$ cat src/rtl/teclado_cajero.sv
// teclado_cajero
// ATM keypad front-end. It turns raw key strobes from the keypad scanner
// into PIN-digit pulses, or into a decimal amount that is accumulated
// into a binary word and committed on ENTER.
//
// Optional feature macro: TECLADO_TIMEOUT_EN
//   defined   -> an abandoned partial amount is discarded after
//                TIMEOUT_CICLOS idle cycles, and tiempo_agotado pulses.
//   undefined -> no idle counter is built, tiempo_agotado is tied to 0,
//                and a partial amount persists indefinitely.
//
// Parameters:
//   MONTO_W        width of the amount word
//   MAX_DIGITOS    maximum decimal digits accepted per amount
//   TIMEOUT_CICLOS idle cycles before a partial amount is dropped
//
// Ports:
//   clk            rising-edge clock
//   reset          synchronous, active-low reset
//   tecla          key code: 0-9 digit, A = ENTER, B = BORRAR, C-F ignored
//   tecla_stb      one-cycle pulse marking tecla as valid
//   modo_monto     0 = PIN mode, 1 = amount mode
//   digito         last PIN digit emitted
//   digito_stb     one-cycle pulse marking digito as valid
//   monto          last committed amount; held until the next commit
//   monto_stb      one-cycle commit pulse
//   desborde       one-cycle pulse when an amount digit is rejected
//   tiempo_agotado one-cycle pulse when a partial amount times out
module teclado_cajero #(
  parameter int MONTO_W        = 32,
  parameter int MAX_DIGITOS    = 10,
  parameter int TIMEOUT_CICLOS = 1000
) (
  input  logic               clk,
  input  logic               reset,
  input  logic [3:0]         tecla,
  input  logic               tecla_stb,
  input  logic               modo_monto,
  output logic [3:0]         digito,
  output logic               digito_stb,
  output logic [MONTO_W-1:0] monto,
  output logic               monto_stb,
  output logic               desborde,
  output logic               tiempo_agotado
);

  localparam int CUENTA_W = $clog2(MAX_DIGITOS + 1);
  localparam int EXT_W    = MONTO_W + 4;

  localparam logic [3:0]          TECLA_ENTER  = 4'hA;
  localparam logic [3:0]          TECLA_BORRAR = 4'hB;
  localparam logic [CUENTA_W-1:0] CUENTA_MAX   = CUENTA_W'(MAX_DIGITOS);

  typedef enum logic [1:0] {
    ESPERA,
    ACUMULANDO,
    ENTREGA
  } estado_t;

  estado_t             estado, estado_n;
  logic [MONTO_W-1:0]  acc, acc_n;
  logic [CUENTA_W-1:0] cuenta, cuenta_n;
  logic [3:0]          digito_n;
  logic                digito_stb_n;
  logic [MONTO_W-1:0]  monto_n;
  logic                monto_stb_n;
  logic                desborde_n;

  logic                es_digito;
  logic [EXT_W-1:0]    acc_ext;
  logic [EXT_W-1:0]    nuevo;
  logic                cabe;

  // acc*10 + key, computed four bits wider than the amount word so that
  // an overflowing value shows up as nonzero bits above MONTO_W.
  always_comb begin
    acc_ext   = {4'b0000, acc};
    nuevo     = (acc_ext << 3) + (acc_ext << 1) + EXT_W'(tecla);
    es_digito = (tecla <= 4'd9);
    cabe      = (cuenta < CUENTA_MAX) && (nuevo[EXT_W-1:MONTO_W] == 4'b0000);
  end

`ifdef TECLADO_TIMEOUT_EN
  localparam int IDLE_W = $clog2(TIMEOUT_CICLOS + 1);
  localparam logic [IDLE_W-1:0] IDLE_ULTIMO = IDLE_W'(TIMEOUT_CICLOS - 1);

  logic [IDLE_W-1:0] idle_cnt, idle_cnt_n;
  logic              tiempo_agotado_n;
`endif

  // Next-state and next-output logic. Later assignments take priority:
  // mode-leave discard and timeout are evaluated first, then the key
  // strobed this cycle, so a live key always wins over an idle timeout.
  always_comb begin
    estado_n     = estado;
    acc_n        = acc;
    cuenta_n     = cuenta;
    digito_n     = digito;
    digito_stb_n = 1'b0;
    monto_n      = monto;
    monto_stb_n  = 1'b0;
    desborde_n   = 1'b0;
`ifdef TECLADO_TIMEOUT_EN
    idle_cnt_n       = '0;
    tiempo_agotado_n = 1'b0;
`endif

    // The accumulator was already cleared on the way into ENTREGA, so a
    // key arriving now sees an empty amount, exactly as in ESPERA.
    if (estado == ENTREGA) begin
      estado_n = ESPERA;
    end

    // ACUMULANDO is only reachable with modo_monto high, so seeing it low
    // here means the caller has just switched back to PIN mode.
    if (estado == ACUMULANDO && !modo_monto) begin
      acc_n    = '0;
      cuenta_n = '0;
      estado_n = ESPERA;
    end

`ifdef TECLADO_TIMEOUT_EN
    if (estado == ACUMULANDO && modo_monto && !tecla_stb) begin
      if (idle_cnt == IDLE_ULTIMO) begin
        acc_n            = '0;
        cuenta_n         = '0;
        estado_n         = ESPERA;
        tiempo_agotado_n = 1'b1;
      end else begin
        idle_cnt_n = idle_cnt + IDLE_W'(1);
      end
    end
`endif

    if (tecla_stb) begin
      if (!modo_monto) begin
        if (es_digito) begin
          digito_n     = tecla;
          digito_stb_n = 1'b1;
        end
      end else if (es_digito) begin
        if (cabe) begin
          acc_n    = nuevo[MONTO_W-1:0];
          cuenta_n = cuenta + CUENTA_W'(1);
          estado_n = ACUMULANDO;
        end else begin
          desborde_n = 1'b1;
        end
      end else if (tecla == TECLA_ENTER) begin
        if (estado == ACUMULANDO) begin
          monto_n     = acc;
          monto_stb_n = 1'b1;
          acc_n       = '0;
          cuenta_n    = '0;
          estado_n    = ENTREGA;
        end
      end else if (tecla == TECLA_BORRAR) begin
        acc_n    = '0;
        cuenta_n = '0;
        estado_n = ESPERA;
      end
    end
  end

  // State register and registered outputs.
  always_ff @(posedge clk) begin
    if (!reset) begin
      estado     <= ESPERA;
      acc        <= '0;
      cuenta     <= '0;
      digito     <= '0;
      digito_stb <= 1'b0;
      monto      <= '0;
      monto_stb  <= 1'b0;
      desborde   <= 1'b0;
    end else begin
      estado     <= estado_n;
      acc        <= acc_n;
      cuenta     <= cuenta_n;
      digito     <= digito_n;
      digito_stb <= digito_stb_n;
      monto      <= monto_n;
      monto_stb  <= monto_stb_n;
      desborde   <= desborde_n;
    end
  end

`ifdef TECLADO_TIMEOUT_EN
  // Idle counter and timeout pulse; the counter only advances in
  // ACUMULANDO and is forced back to zero everywhere else.
  always_ff @(posedge clk) begin
    if (!reset) begin
      idle_cnt       <= '0;
      tiempo_agotado <= 1'b0;
    end else begin
      idle_cnt       <= idle_cnt_n;
      tiempo_agotado <= tiempo_agotado_n;
    end
  end
`else
  assign tiempo_agotado = 1'b0;
`endif

endmodule
$ cat config.mk
export PLATFORM = ihp-sg13g2
export DESIGN_NAME = teclado_cajero
export DESIGN_NICKNAME = d
export VERILOG_FILES = /design/src/rtl/teclado_cajero.sv
export SDC_FILE = /design/constraint.sdc
export NUM_CORES = 1
export LEC_CHECK = 0
export CAP_MARGIN = 20
export CORE_UTILIZATION = 40
export CTS_BUF_LIST = sg13g2_buf_8
export DETAILED_ROUTE_END_ITERATION = 7
export DONT_BUFFER_PORTS = 1
export PLACE_DENSITY = 0.55
export SLEW_MARGIN = 20
export SYNTH_ARGS = -nofsm -noshare
export SYNTH_HDL_FRONTEND = slang
export SYNTH_SLANG_ARGS = --single-unit
$ cat constraint.sdc
create_clock -name clk -period 4.1 [get_ports clk]
set_input_delay 0 -clock clk [delete_from_list [all_inputs] [get_ports clk]]
set_output_delay 0 -clock clk [all_outputs]
set_load 0.01 [all_outputs]
==> key figures, run 1 <==
Floorplanning
  – Die footprint: 51700 sq um
  – Die height: 227 um
  – Die X: 227 um
  – Tap Count: 0
  – Core ar.: 36300 sq um
  – Initial Utilization: 40.8%
  – Row count: 50
  – I/O pin total: 48

Setup path
  – Startpoint types: register
  – Worst Path Max Fanout: 8
  – Critical path class: reg -> reg
  – CP arrival: 3.57 ns
  – Worst EP required: 4.19 ns
  – CP endpoint kind: register

Placed design
  – Hpwl dp: 27700 um
  – Count of port buffers added during placement: 0
  – Post-place setup slack: 0.666 ns
  – Final GP Congestion: 0.491

Drt
  – DRT Pass-1 Iters: 4
  – Initial DRC count: 560
  – Drc violations: 0
  – Via Count: 8385
  – Routed len/inst: 27.2 um
  – Drt via density: 6.44
  – Post-route ant nets: 0
  – Total Wirelength: 35500 um

Timing
  – Final slew viol count: 0
  – Final Skew: 0.00758 ns
  – Max transition margin: 76.9%
  – Post-route setup slack: 0.616 ns
  – Post-route clock period utilization: 85.0%
  – Min Tclk post-route: 3.48 ns
  – RSZ-0062 raised after global routing: false
  – Final setup viols: 0
  – Pins over their fanout limit: 1
  – Total negative slack: 0 ns
  – Maximum clock rate: 287 MHz
  – Worst-Margin Slew: 0.578 ns
  – Fin. Hold Viols: 0

Global route
  – First-pass GRT wire length: 55400 um
  – GRT Residual Overflow: 0
  – Total track usage: 9.12%
  – Largest net degree at the start of global routing: 17
  – Metal2 Usage GRT: 21.8%
  – Top Usage Layer GRT: Metal2
  – GR Layer Usage Metal3: 15.2%
  – Antenna violations before repair: 0
  – Metal4 usage: 0.135%
  – Vias in the first global route: 8395

Layout
  – Most common cell after layout, fill and taps aside: nor2_1
  – N_diodes: 0
  – Share of cells above drive strength 1: 2.00%
  – Most frequent cells in the layout: nor2_1, buf_1, nand2_1
  – FILL cells: 2405
  – Layout area overhead: 4.95%
  – Final nets: 1309

Logic synthesis
  – Mapped cell area: 14800 sq um
  – Gate Count Post-Synth: 1205
  – Syn avg cell area: 12.3 sq um
  – Synth Warn #: 1
  – Part of the Yosys area used for sequential elements: 25.5%
  – Ys flop type: dfrbpq_1
  – Synth cell types: 38
  – Largest area contributor in the netlist: dfrbpq_1
  – Ranking of synthesized cells by area: dfrbpq_1, nor2_1, o21ai_1
  – Synthesized flop and latch total: 77
  – Post-synth top area share: 25.5%

Clock network
  – CTS Root Cell: buf_8
  – H-Tree Depth: 4
  – Clock buffer depth: 2
  – CTS buffer count: 17
  – Worst-Skew Late Latency: 0.23 ns
  – Clock transition at path regs: 0.03 ns
  – TritonCTS clock tree: done
  – CTS sink count: 77
  – Post-CTS setup buffers: 0
  – Post_cts resized: 0

Status
  – Violated checks: max-fanout violations
  – Status: finished with violations

Min path
  – HP Class: in -> reg

Flow run
  – MaxCap Viol Count: 0

Power
  – P_leak: 1330 nW
  – Worst VDD drop: 0.00382 V
  – Power Density: 116 nW/um^2
worst paths after layout:
check,from,endpoint,slack (ns),cells past startpoint
worst max-delay path,acc[2],acc[6],0.62,14
worst min-delay path,reset,acc[25],0.05,4
worst max register to register,acc[2],acc[6],0.62,14
worst min register to register,estado[0],estado[1],0.30,1
synth_stat cells, types with 2 or more instances:
library cell	count
xor2_1	30
nor4_1	10
buf_1	54
or3_1	12
buf_8	5
a21oi_1	92
nor3_1	34
nor3_2	2
and4_1	6
nand2b_1	33
xnor2_1	52
nand4_1	17
nand3b_1	8
buf_4	14
a21o_1	23
and3_1	20
inv_1	41
dfrbpq_1	77
and2_1	49
buf_2	52
o21ai_1	95
or2_1	17
a22oi_1	46
mux2_1	17
nand2_2	3
nand3_1	55
or4_1	4
a221oi_1	45
nand2_1	115
nor2b_1	38
nor2_1	132
registers in the layout, indices dropped and copies added, names as in the netlist:
signal / cells
estado: 2
acc: 32
desborde: 1
monto_stb: 1
monto: 32
cuenta: 4
digito_stb: 1
digito: 4
metrics by stage:
step	hold WS, ns	power, W	cell area, sq um	utilization, %	std cells
floorplan	0.138	0.00124	15400	-	1281
global placement	0.0942	0.00128	15000	41.3	1272
detailed placement	0.0959	0.00128	15000	41.3	1272
CTS	0.0195	0.00182	15500	42.8	1300
global route	0.0293	0.00188	15500	42.8	1302
finish	0.0542	0.00181	15500	42.8	1302
what timing repair did:
item | CTS | global route
hold buffers | 8 | 0
hold endpoints to repair | 24 | 0
endpoints found under the setup margin | 0 | 0
critical path: stages (launching register included):
cell      delay (ns)
dfrbpq_1        0.22
buf_1           0.18
buf_1           0.18
xor2_1          0.24
nand3b_1        0.12
nand3_1         0.08
nand3_1         0.26
a221oi_1        0.31
a221oi_1        0.32
o21ai_1         0.19
nand4_1         0.44
nor3_2          0.28
buf_1           0.26
nand2_1         0.09
a221oi_1        0.16
cell families after synthesis:
kind of cell           synth area share [%]
flip-flops                             25.5
other                                0.0981
AO/OA/AOI/OAI                          21.3
XOR/XNOR                               8.04
multiplexers                           2.22
AND/OR/NAND/NOR                        33.0
buffers and inverters                  9.82
per-layer routing:
layer	share of wire [%]	vias to the layer above	wire (um)
Metal2	50	3843	17800
Metal4	3.0	4	1050
Metal1	-	4332	-
Metal5	0.017	-	6
Metal3	47	206	16600
final cells by class:
class	instances	area, sq um	share of cell area (%)
clock buffers	17	401	2.58
clock inverters	3	16.3	0.105
inverters	41	223	1.44
multi-input cells	959	9560	61.6
flip-flops and latches	77	3770	24.3
tie cells	78	566	3.64
repair buffers	127	994	6.40
power by group:
part	internal, W	switching [W]
Sequential	0.00104	0.0000132
Combinational	0.0000807	0.000147
Clock	0.000304	0.000226
Note: power is estimated with default switching activity, not from simulation.
==> run 2: changes to the inputs <==
==> constraint.sdc (replaced) <==
create_clock -name clk -period 3.35 [get_ports clk]
set_input_delay 0 -clock clk [delete_from_list [all_inputs] [get_ports clk]]
set_output_delay 0 -clock clk [all_outputs]
set_load 0.01 [all_outputs]
==> run 2 against run 1 <==
Compared with the run above:
- the flow still finishes with violations (max-fanout violations)
- hold slack improved by 0.0024 ns
- maximum frequency rose by 16%
- critical path depth did not move
- global-route usage rose by 0.093 points
- sequential power rose by 22%
- cell count rose by 0.23%
- routed wire length rose by 0.91%
- worst setup slack got worse by 0.28 ns
- clock skew barely moved
- core utilization rose by 0.11 points
- total power rose by 23%
- critical endpoint is now acc[16]
- largest cell class unchanged
==> key figures, run 2 (synthesized netlist as in run 1, its figures left out) <==
Floorplanning
  – Row count: 50
  – I/O pin total: 48
  – Die footprint: 51700 sq um
  – Die X: 227 um
  – Die height: 227 um
  – Initial Utilization: 40.8%
  – Tap Count: 0
  – Core ar.: 36300 sq um

Timing
  – Final slew viol count: 0
  – Maximum clock rate: 332 MHz
  – Worst-Margin Slew: 0.491 ns
  – Max transition margin: 80.4%
  – Total negative slack: 0 ns
  – Fin. Hold Viols: 0
  – Final setup viols: 0
  – RSZ-0062 raised after global routing: false
  – Min Tclk post-route: 3.01 ns
  – Pins over their fanout limit: 1
  – Post-route clock period utilization: 89.9%
  – Final Skew: 0.00805 ns

Drt
  – Via Count: 8506
  – Initial DRC count: 531
  – Total Wirelength: 35800 um
  – Drt via density: 6.52
  – Routed len/inst: 27.4 um
  – Post-route ant nets: 0
  – Drc violations: 0
  – DRT Pass-1 Iters: 4

Layout
  – Final std cells w/o fill: 1305
  – Most common cell after layout, fill and taps aside: nor2_1
  – Largest regs: acc x32, monto x32
  – Final nets: 1312
  – N_diodes: 0
  – Share of cells above drive strength 1: 2.68%
  – Layout area overhead: 5.21%
  – Most frequent cells in the layout: nor2_1, nand2_1, buf_1

Flow run
  – MaxCap Viol Count: 0

Power
  – P_leak: 1330 nW
  – Worst VDD drop: 0.00418 V
  – Power Density: 143 nW/um^2

Setup path
  – Worst EP required: 3.44 ns
  – Reg2reg setup slack: 0.34 ns
  – CP endpoint kind: register
  – CP arrival: 3.10 ns
  – Critical path class: reg -> reg
  – Startpoint types: register
  – Worst Path Max Fanout: 8

Clock network
  – Worst-Skew Late Latency: 0.24 ns
  – CTS sink count: 77
  – Post_cts resized: 0
  – CTS buffer count: 17
  – Clock transition at path regs: 0.03 ns
  – Clock buffer depth: 2
  – Hold buffers post-CTS: 8
  – TritonCTS clock tree: done
  – Post-CTS setup buffers: 0
  – H-Tree Depth: 4
  – CTS Root Cell: buf_8

Global route
  – GRT Residual Overflow: 0
  – Largest net degree at the start of global routing: 18
  – Antenna violations before repair: 0
  – First-pass GRT wire length: 56000 um
  – Vias in the first global route: 8502
  – Total track usage: 9.22%

Placed design
  – Placed cells: 1274
  – Hpwl dp: 27800 um
  – Count of port buffers added during placement: 0
  – Final GP Congestion: 0.493

Status
  – Violated checks: max-fanout violations
  – Status: finished with violations

Min path
  – HP Class: in -> reg
==> run 2: changes by cell type in the layout (fill, tap and decap cells not counted), sizes merged <==
cell,before,now
buf,136,139
==> run 2: where the power goes <==
group | switching, W | internal (W)
clock network | 0.000289 | 0.000372
logic | 0.000179 | 0.0000998
registers | 0.0000174 | 0.00127
==> run 2: metal layers <==
| layer | wire length [um] | GRT usage (%) | vias to the layer above |
|---|---|---|---|
| Metal1 | - | - | 4345 |
| Metal2 | 17700 | 21.8 | 3943 |
| Metal3 | 16900 | 15.6 | 213 |
| Metal4 | 1200 | 0.0677 | 5 |
| Metal5 | 50 | 0 | - |
==> run 2: through the flow <==
step	power, W	util (%)	area (sq um)	hold WS [ns]	setup slack [ns]
2_1_floorplan	0.00152	-	15400	0.138	1.10
3_3_place_gp	0.00156	41.3	15000	0.0930	0.487
3_5_place_dp	0.00156	41.3	15000	0.0936	0.387
4_1_cts	0.00223	42.9	15600	0.0289	0.351
5_1_grt	0.00231	42.9	15600	0.0360	0.0463
6_report	0.00223	42.9	15600	0.0565	0.339
==> run 2: layout make-up <==
type | instances | area, sq um
tie cells | 78 | 566
fillers | 2391 | 20700
flip-flops and latches | 77 | 3770
repair buffers | 130 | 1030
multi-input cells | 959 | 9560
clock buffers | 17 | 401
clock inverters | 3 | 16.3
inverters | 41 | 223
==> run 2: worst paths after layout <==
| check | startpoint | end | cells past startpoint |
|---|---|---|---|
| worst max-delay path | acc[5] | acc[16] | 14 |
| worst min-delay path | tecla_stb | monto_stb | 2 |
| worst max register to register | acc[5] | acc[16] | 14 |
| worst min register to register | estado[0] | estado[1] | 1 |
==> run 2: worst max-delay path, cell delays in order (launching register included) <==
cell	delay [ns]
dfrbpq_1	0.23
buf_2	0.16
nand2_2	0.11
o21ai_1	0.20
nor4_1	0.10
nor3_1	0.35
a221oi_1	0.22
a221oi_1	0.30
or4_1	0.16
and4_1	0.25
nand4_1	0.17
buf_1	0.20
buf_1	0.18
nand2b_1	0.11
a221oi_1	0.12
==> run 3: changes to the inputs <==
==> constraint.sdc (replaced) <==
create_clock -name clk -period 3.35 [get_ports clk]
set_input_delay 0.1675 -clock clk [delete_from_list [all_inputs] [get_ports clk]]
set_output_delay 0.1675 -clock clk [all_outputs]
set_load 0.01 [all_outputs]
==> run 3 against run 2 <==
Compared with the run above:
- the flow still finishes with violations (max-fanout violations)
- clock skew decreased by 0.00067 ns
- non-clock buffer count decreased by 9
- critical path depth unchanged
- largest power group unchanged
==> key figures, run 3 (synthesized netlist as in run 1, its figures left out) <==
Status
  – Status: finished with violations
  – Violated checks: max-fanout violations

Floorplanning
  – Initial Utilization: 40.8%
  – Tap Count: 0
  – I/O pin total: 48
  – Die height: 227 um
  – Row count: 50
  – Core ar.: 36300 sq um
  – Die X: 227 um
  – Die footprint: 51700 sq um

Timing
  – RSZ-0062 raised after global routing: false
  – Total negative slack: 0 ns
  – Final slew viol count: 0
  – Pins over their fanout limit: 1
  – Final Skew: 0.00738 ns
  – WHS: 0.0665 ns
  – Final setup viols: 0
  – Min Tclk post-route: 3.00 ns
  – Maximum clock rate: 333 MHz
  – Post-route clock period utilization: 89.6%
  – Fin. Hold Viols: 0
  – Max transition margin: 80.4%
  – Worst-Margin Slew: 0.493 ns

Clock network
  – Worst-Skew Late Latency: 0.24 ns
  – Hold buffers post-CTS: 1
  – CTS Root Cell: buf_8
  – CTS sink count: 77
  – CTS buffer count: 17
  – Clock buffer depth: 2
  – Post_cts resized: 0
  – TritonCTS clock tree: done
  – Clock transition at path regs: 0.03 ns
  – H-Tree Depth: 4
  – Post-CTS setup buffers: 0

Drt
  – Metal3 wire len: 16800 um
  – DRT Pass-1 Iters: 6
  – Post-route ant nets: 0
  – Initial DRC count: 533
  – Metal2 WL: 17600 um
  – Metal4 Wirelength: 1130 um
  – Total Wirelength: 35500 um
  – Drt via density: 6.54
  – Routed len/inst: 27.4 um
  – Via Count: 8471
  – Drc violations: 0

Setup path
  – CP endpoint kind: register
  – CP arrival: 3.09 ns
  – Reg-to-reg startpoint: acc[5]
  – Reg2reg setup slack: 0.35 ns
  – Critical path class: reg -> reg
  – Startpoint types: register
  – Worst reg2reg endpoint: acc[16]
  – Worst Path Max Fanout: 8
  – Worst EP required: 3.44 ns
  – R2R cell count: 14

Min path
  – Hold Path Stages: 2
  – Worst hold start: reset
  – HP Class: in -> reg
  – Hold endpoint: acc[26]

Layout
  – FILL cells: 2403
  – Most frequent cells in the layout: nor2_1, nand2_1, buf_1
  – Layout area overhead: 4.40%
  – Share of cells above drive strength 1: 2.70%
  – Area taken by multi-input logic gates: 9560 sq um
  – Largest regs: acc x32, monto x32
  – Most common cell after layout, fill and taps aside: nor2_1
  – Register area: 3770 sq um
  – Final nets: 1303
  – Fin util: 42.6%
  – N_diodes: 0

Placed design
  – Count of port buffers added during placement: 0
  – Hpwl dp: 27800 um
  – Final GP Congestion: 0.493

Global route
  – First-pass GRT wire length: 55800 um
  – Vias in the first global route: 8473
  – Total track usage: 9.19%
  – GRT Residual Overflow: 0
  – Largest net degree at the start of global routing: 17
  – Antenna violations before repair: 0

Power
  – P_leak: 1330 nW
  – Worst VDD drop: 0.00420 V
  – Power Density: 144 nW/um^2

Flow run
  – MaxCap Viol Count: 0
[run 3: changes by cell type in the layout (fill, tap and decap cells not counted), sizes merged]
cell,before,now
dlygate4sd3,8,2
buf,139,136
[run 3: per-layer routing]
layer	share of wire (%)	vias to the layer above	GRT usage, %
Metal5	0.014	-	0
Metal4	3.2	2	0.0677
Metal3	47	213	15.5
Metal2	50	3931	21.7
Metal1	-	4325	-
[run 3: area by class of cell]
type                            count  share of cell area (%)
Inverter                           41                    1.44
Multi-Input combinational cell    959                    61.9
Sequential cell                    77                    24.4
Tie cell                           78                    3.66
Clock buffer                       17                    2.59
Timing Repair Buffer              121                    5.91
Clock inverter                      3                   0.106
[run 3: through the flow]
stage	area, sq um	total power, W	instances	setup slack, ns
floorplan	15400	0.00152	1281	1.10
global placement	15000	0.00156	1274	0.487
detailed placement	15000	0.00156	1274	0.387
CTS	15400	0.00223	1295	0.351
global route	15500	0.00231	1296	0.0463
finish	15500	0.00222	1296	0.347
[run 3: critical path: stages (launching register included)]
cell,delay [ns]
dfrbpq_1,0.23
buf_2,0.16
nand2_2,0.11
o21ai_1,0.20
nor4_1,0.10
nor3_1,0.35
a221oi_1,0.22
a221oi_1,0.29
or4_1,0.16
and4_1,0.25
nand4_1,0.17
buf_1,0.20
buf_1,0.18
nand2b_1,0.11
a221oi_1,0.12
[run 3: worst max-delay path by stage]
stage	startpoint	to	slack, ns	depth (start not counted)
final	acc[5]	acc[16]	0.35	14
after global placement	acc[7]	acc[15]	0.49	14
after floorplan	acc[2]	acc[24]	1.10	16
after detailed placement	acc[7]	acc[15]	0.39	14
after CTS	acc[5]	acc[16]	0.35	14
after global routing	acc[5]	acc[16]	0.05	14
[run 3: report_power, final]
| group | internal (W) | switching, W | total (W) |
|---|---|---|---|
| registers | 0.00127 | 0.0000175 | 0.00128 |
| clock network | 0.000373 | 0.000292 | 0.000666 |
| logic | 0.0000963 | 0.000177 | 0.000274 |
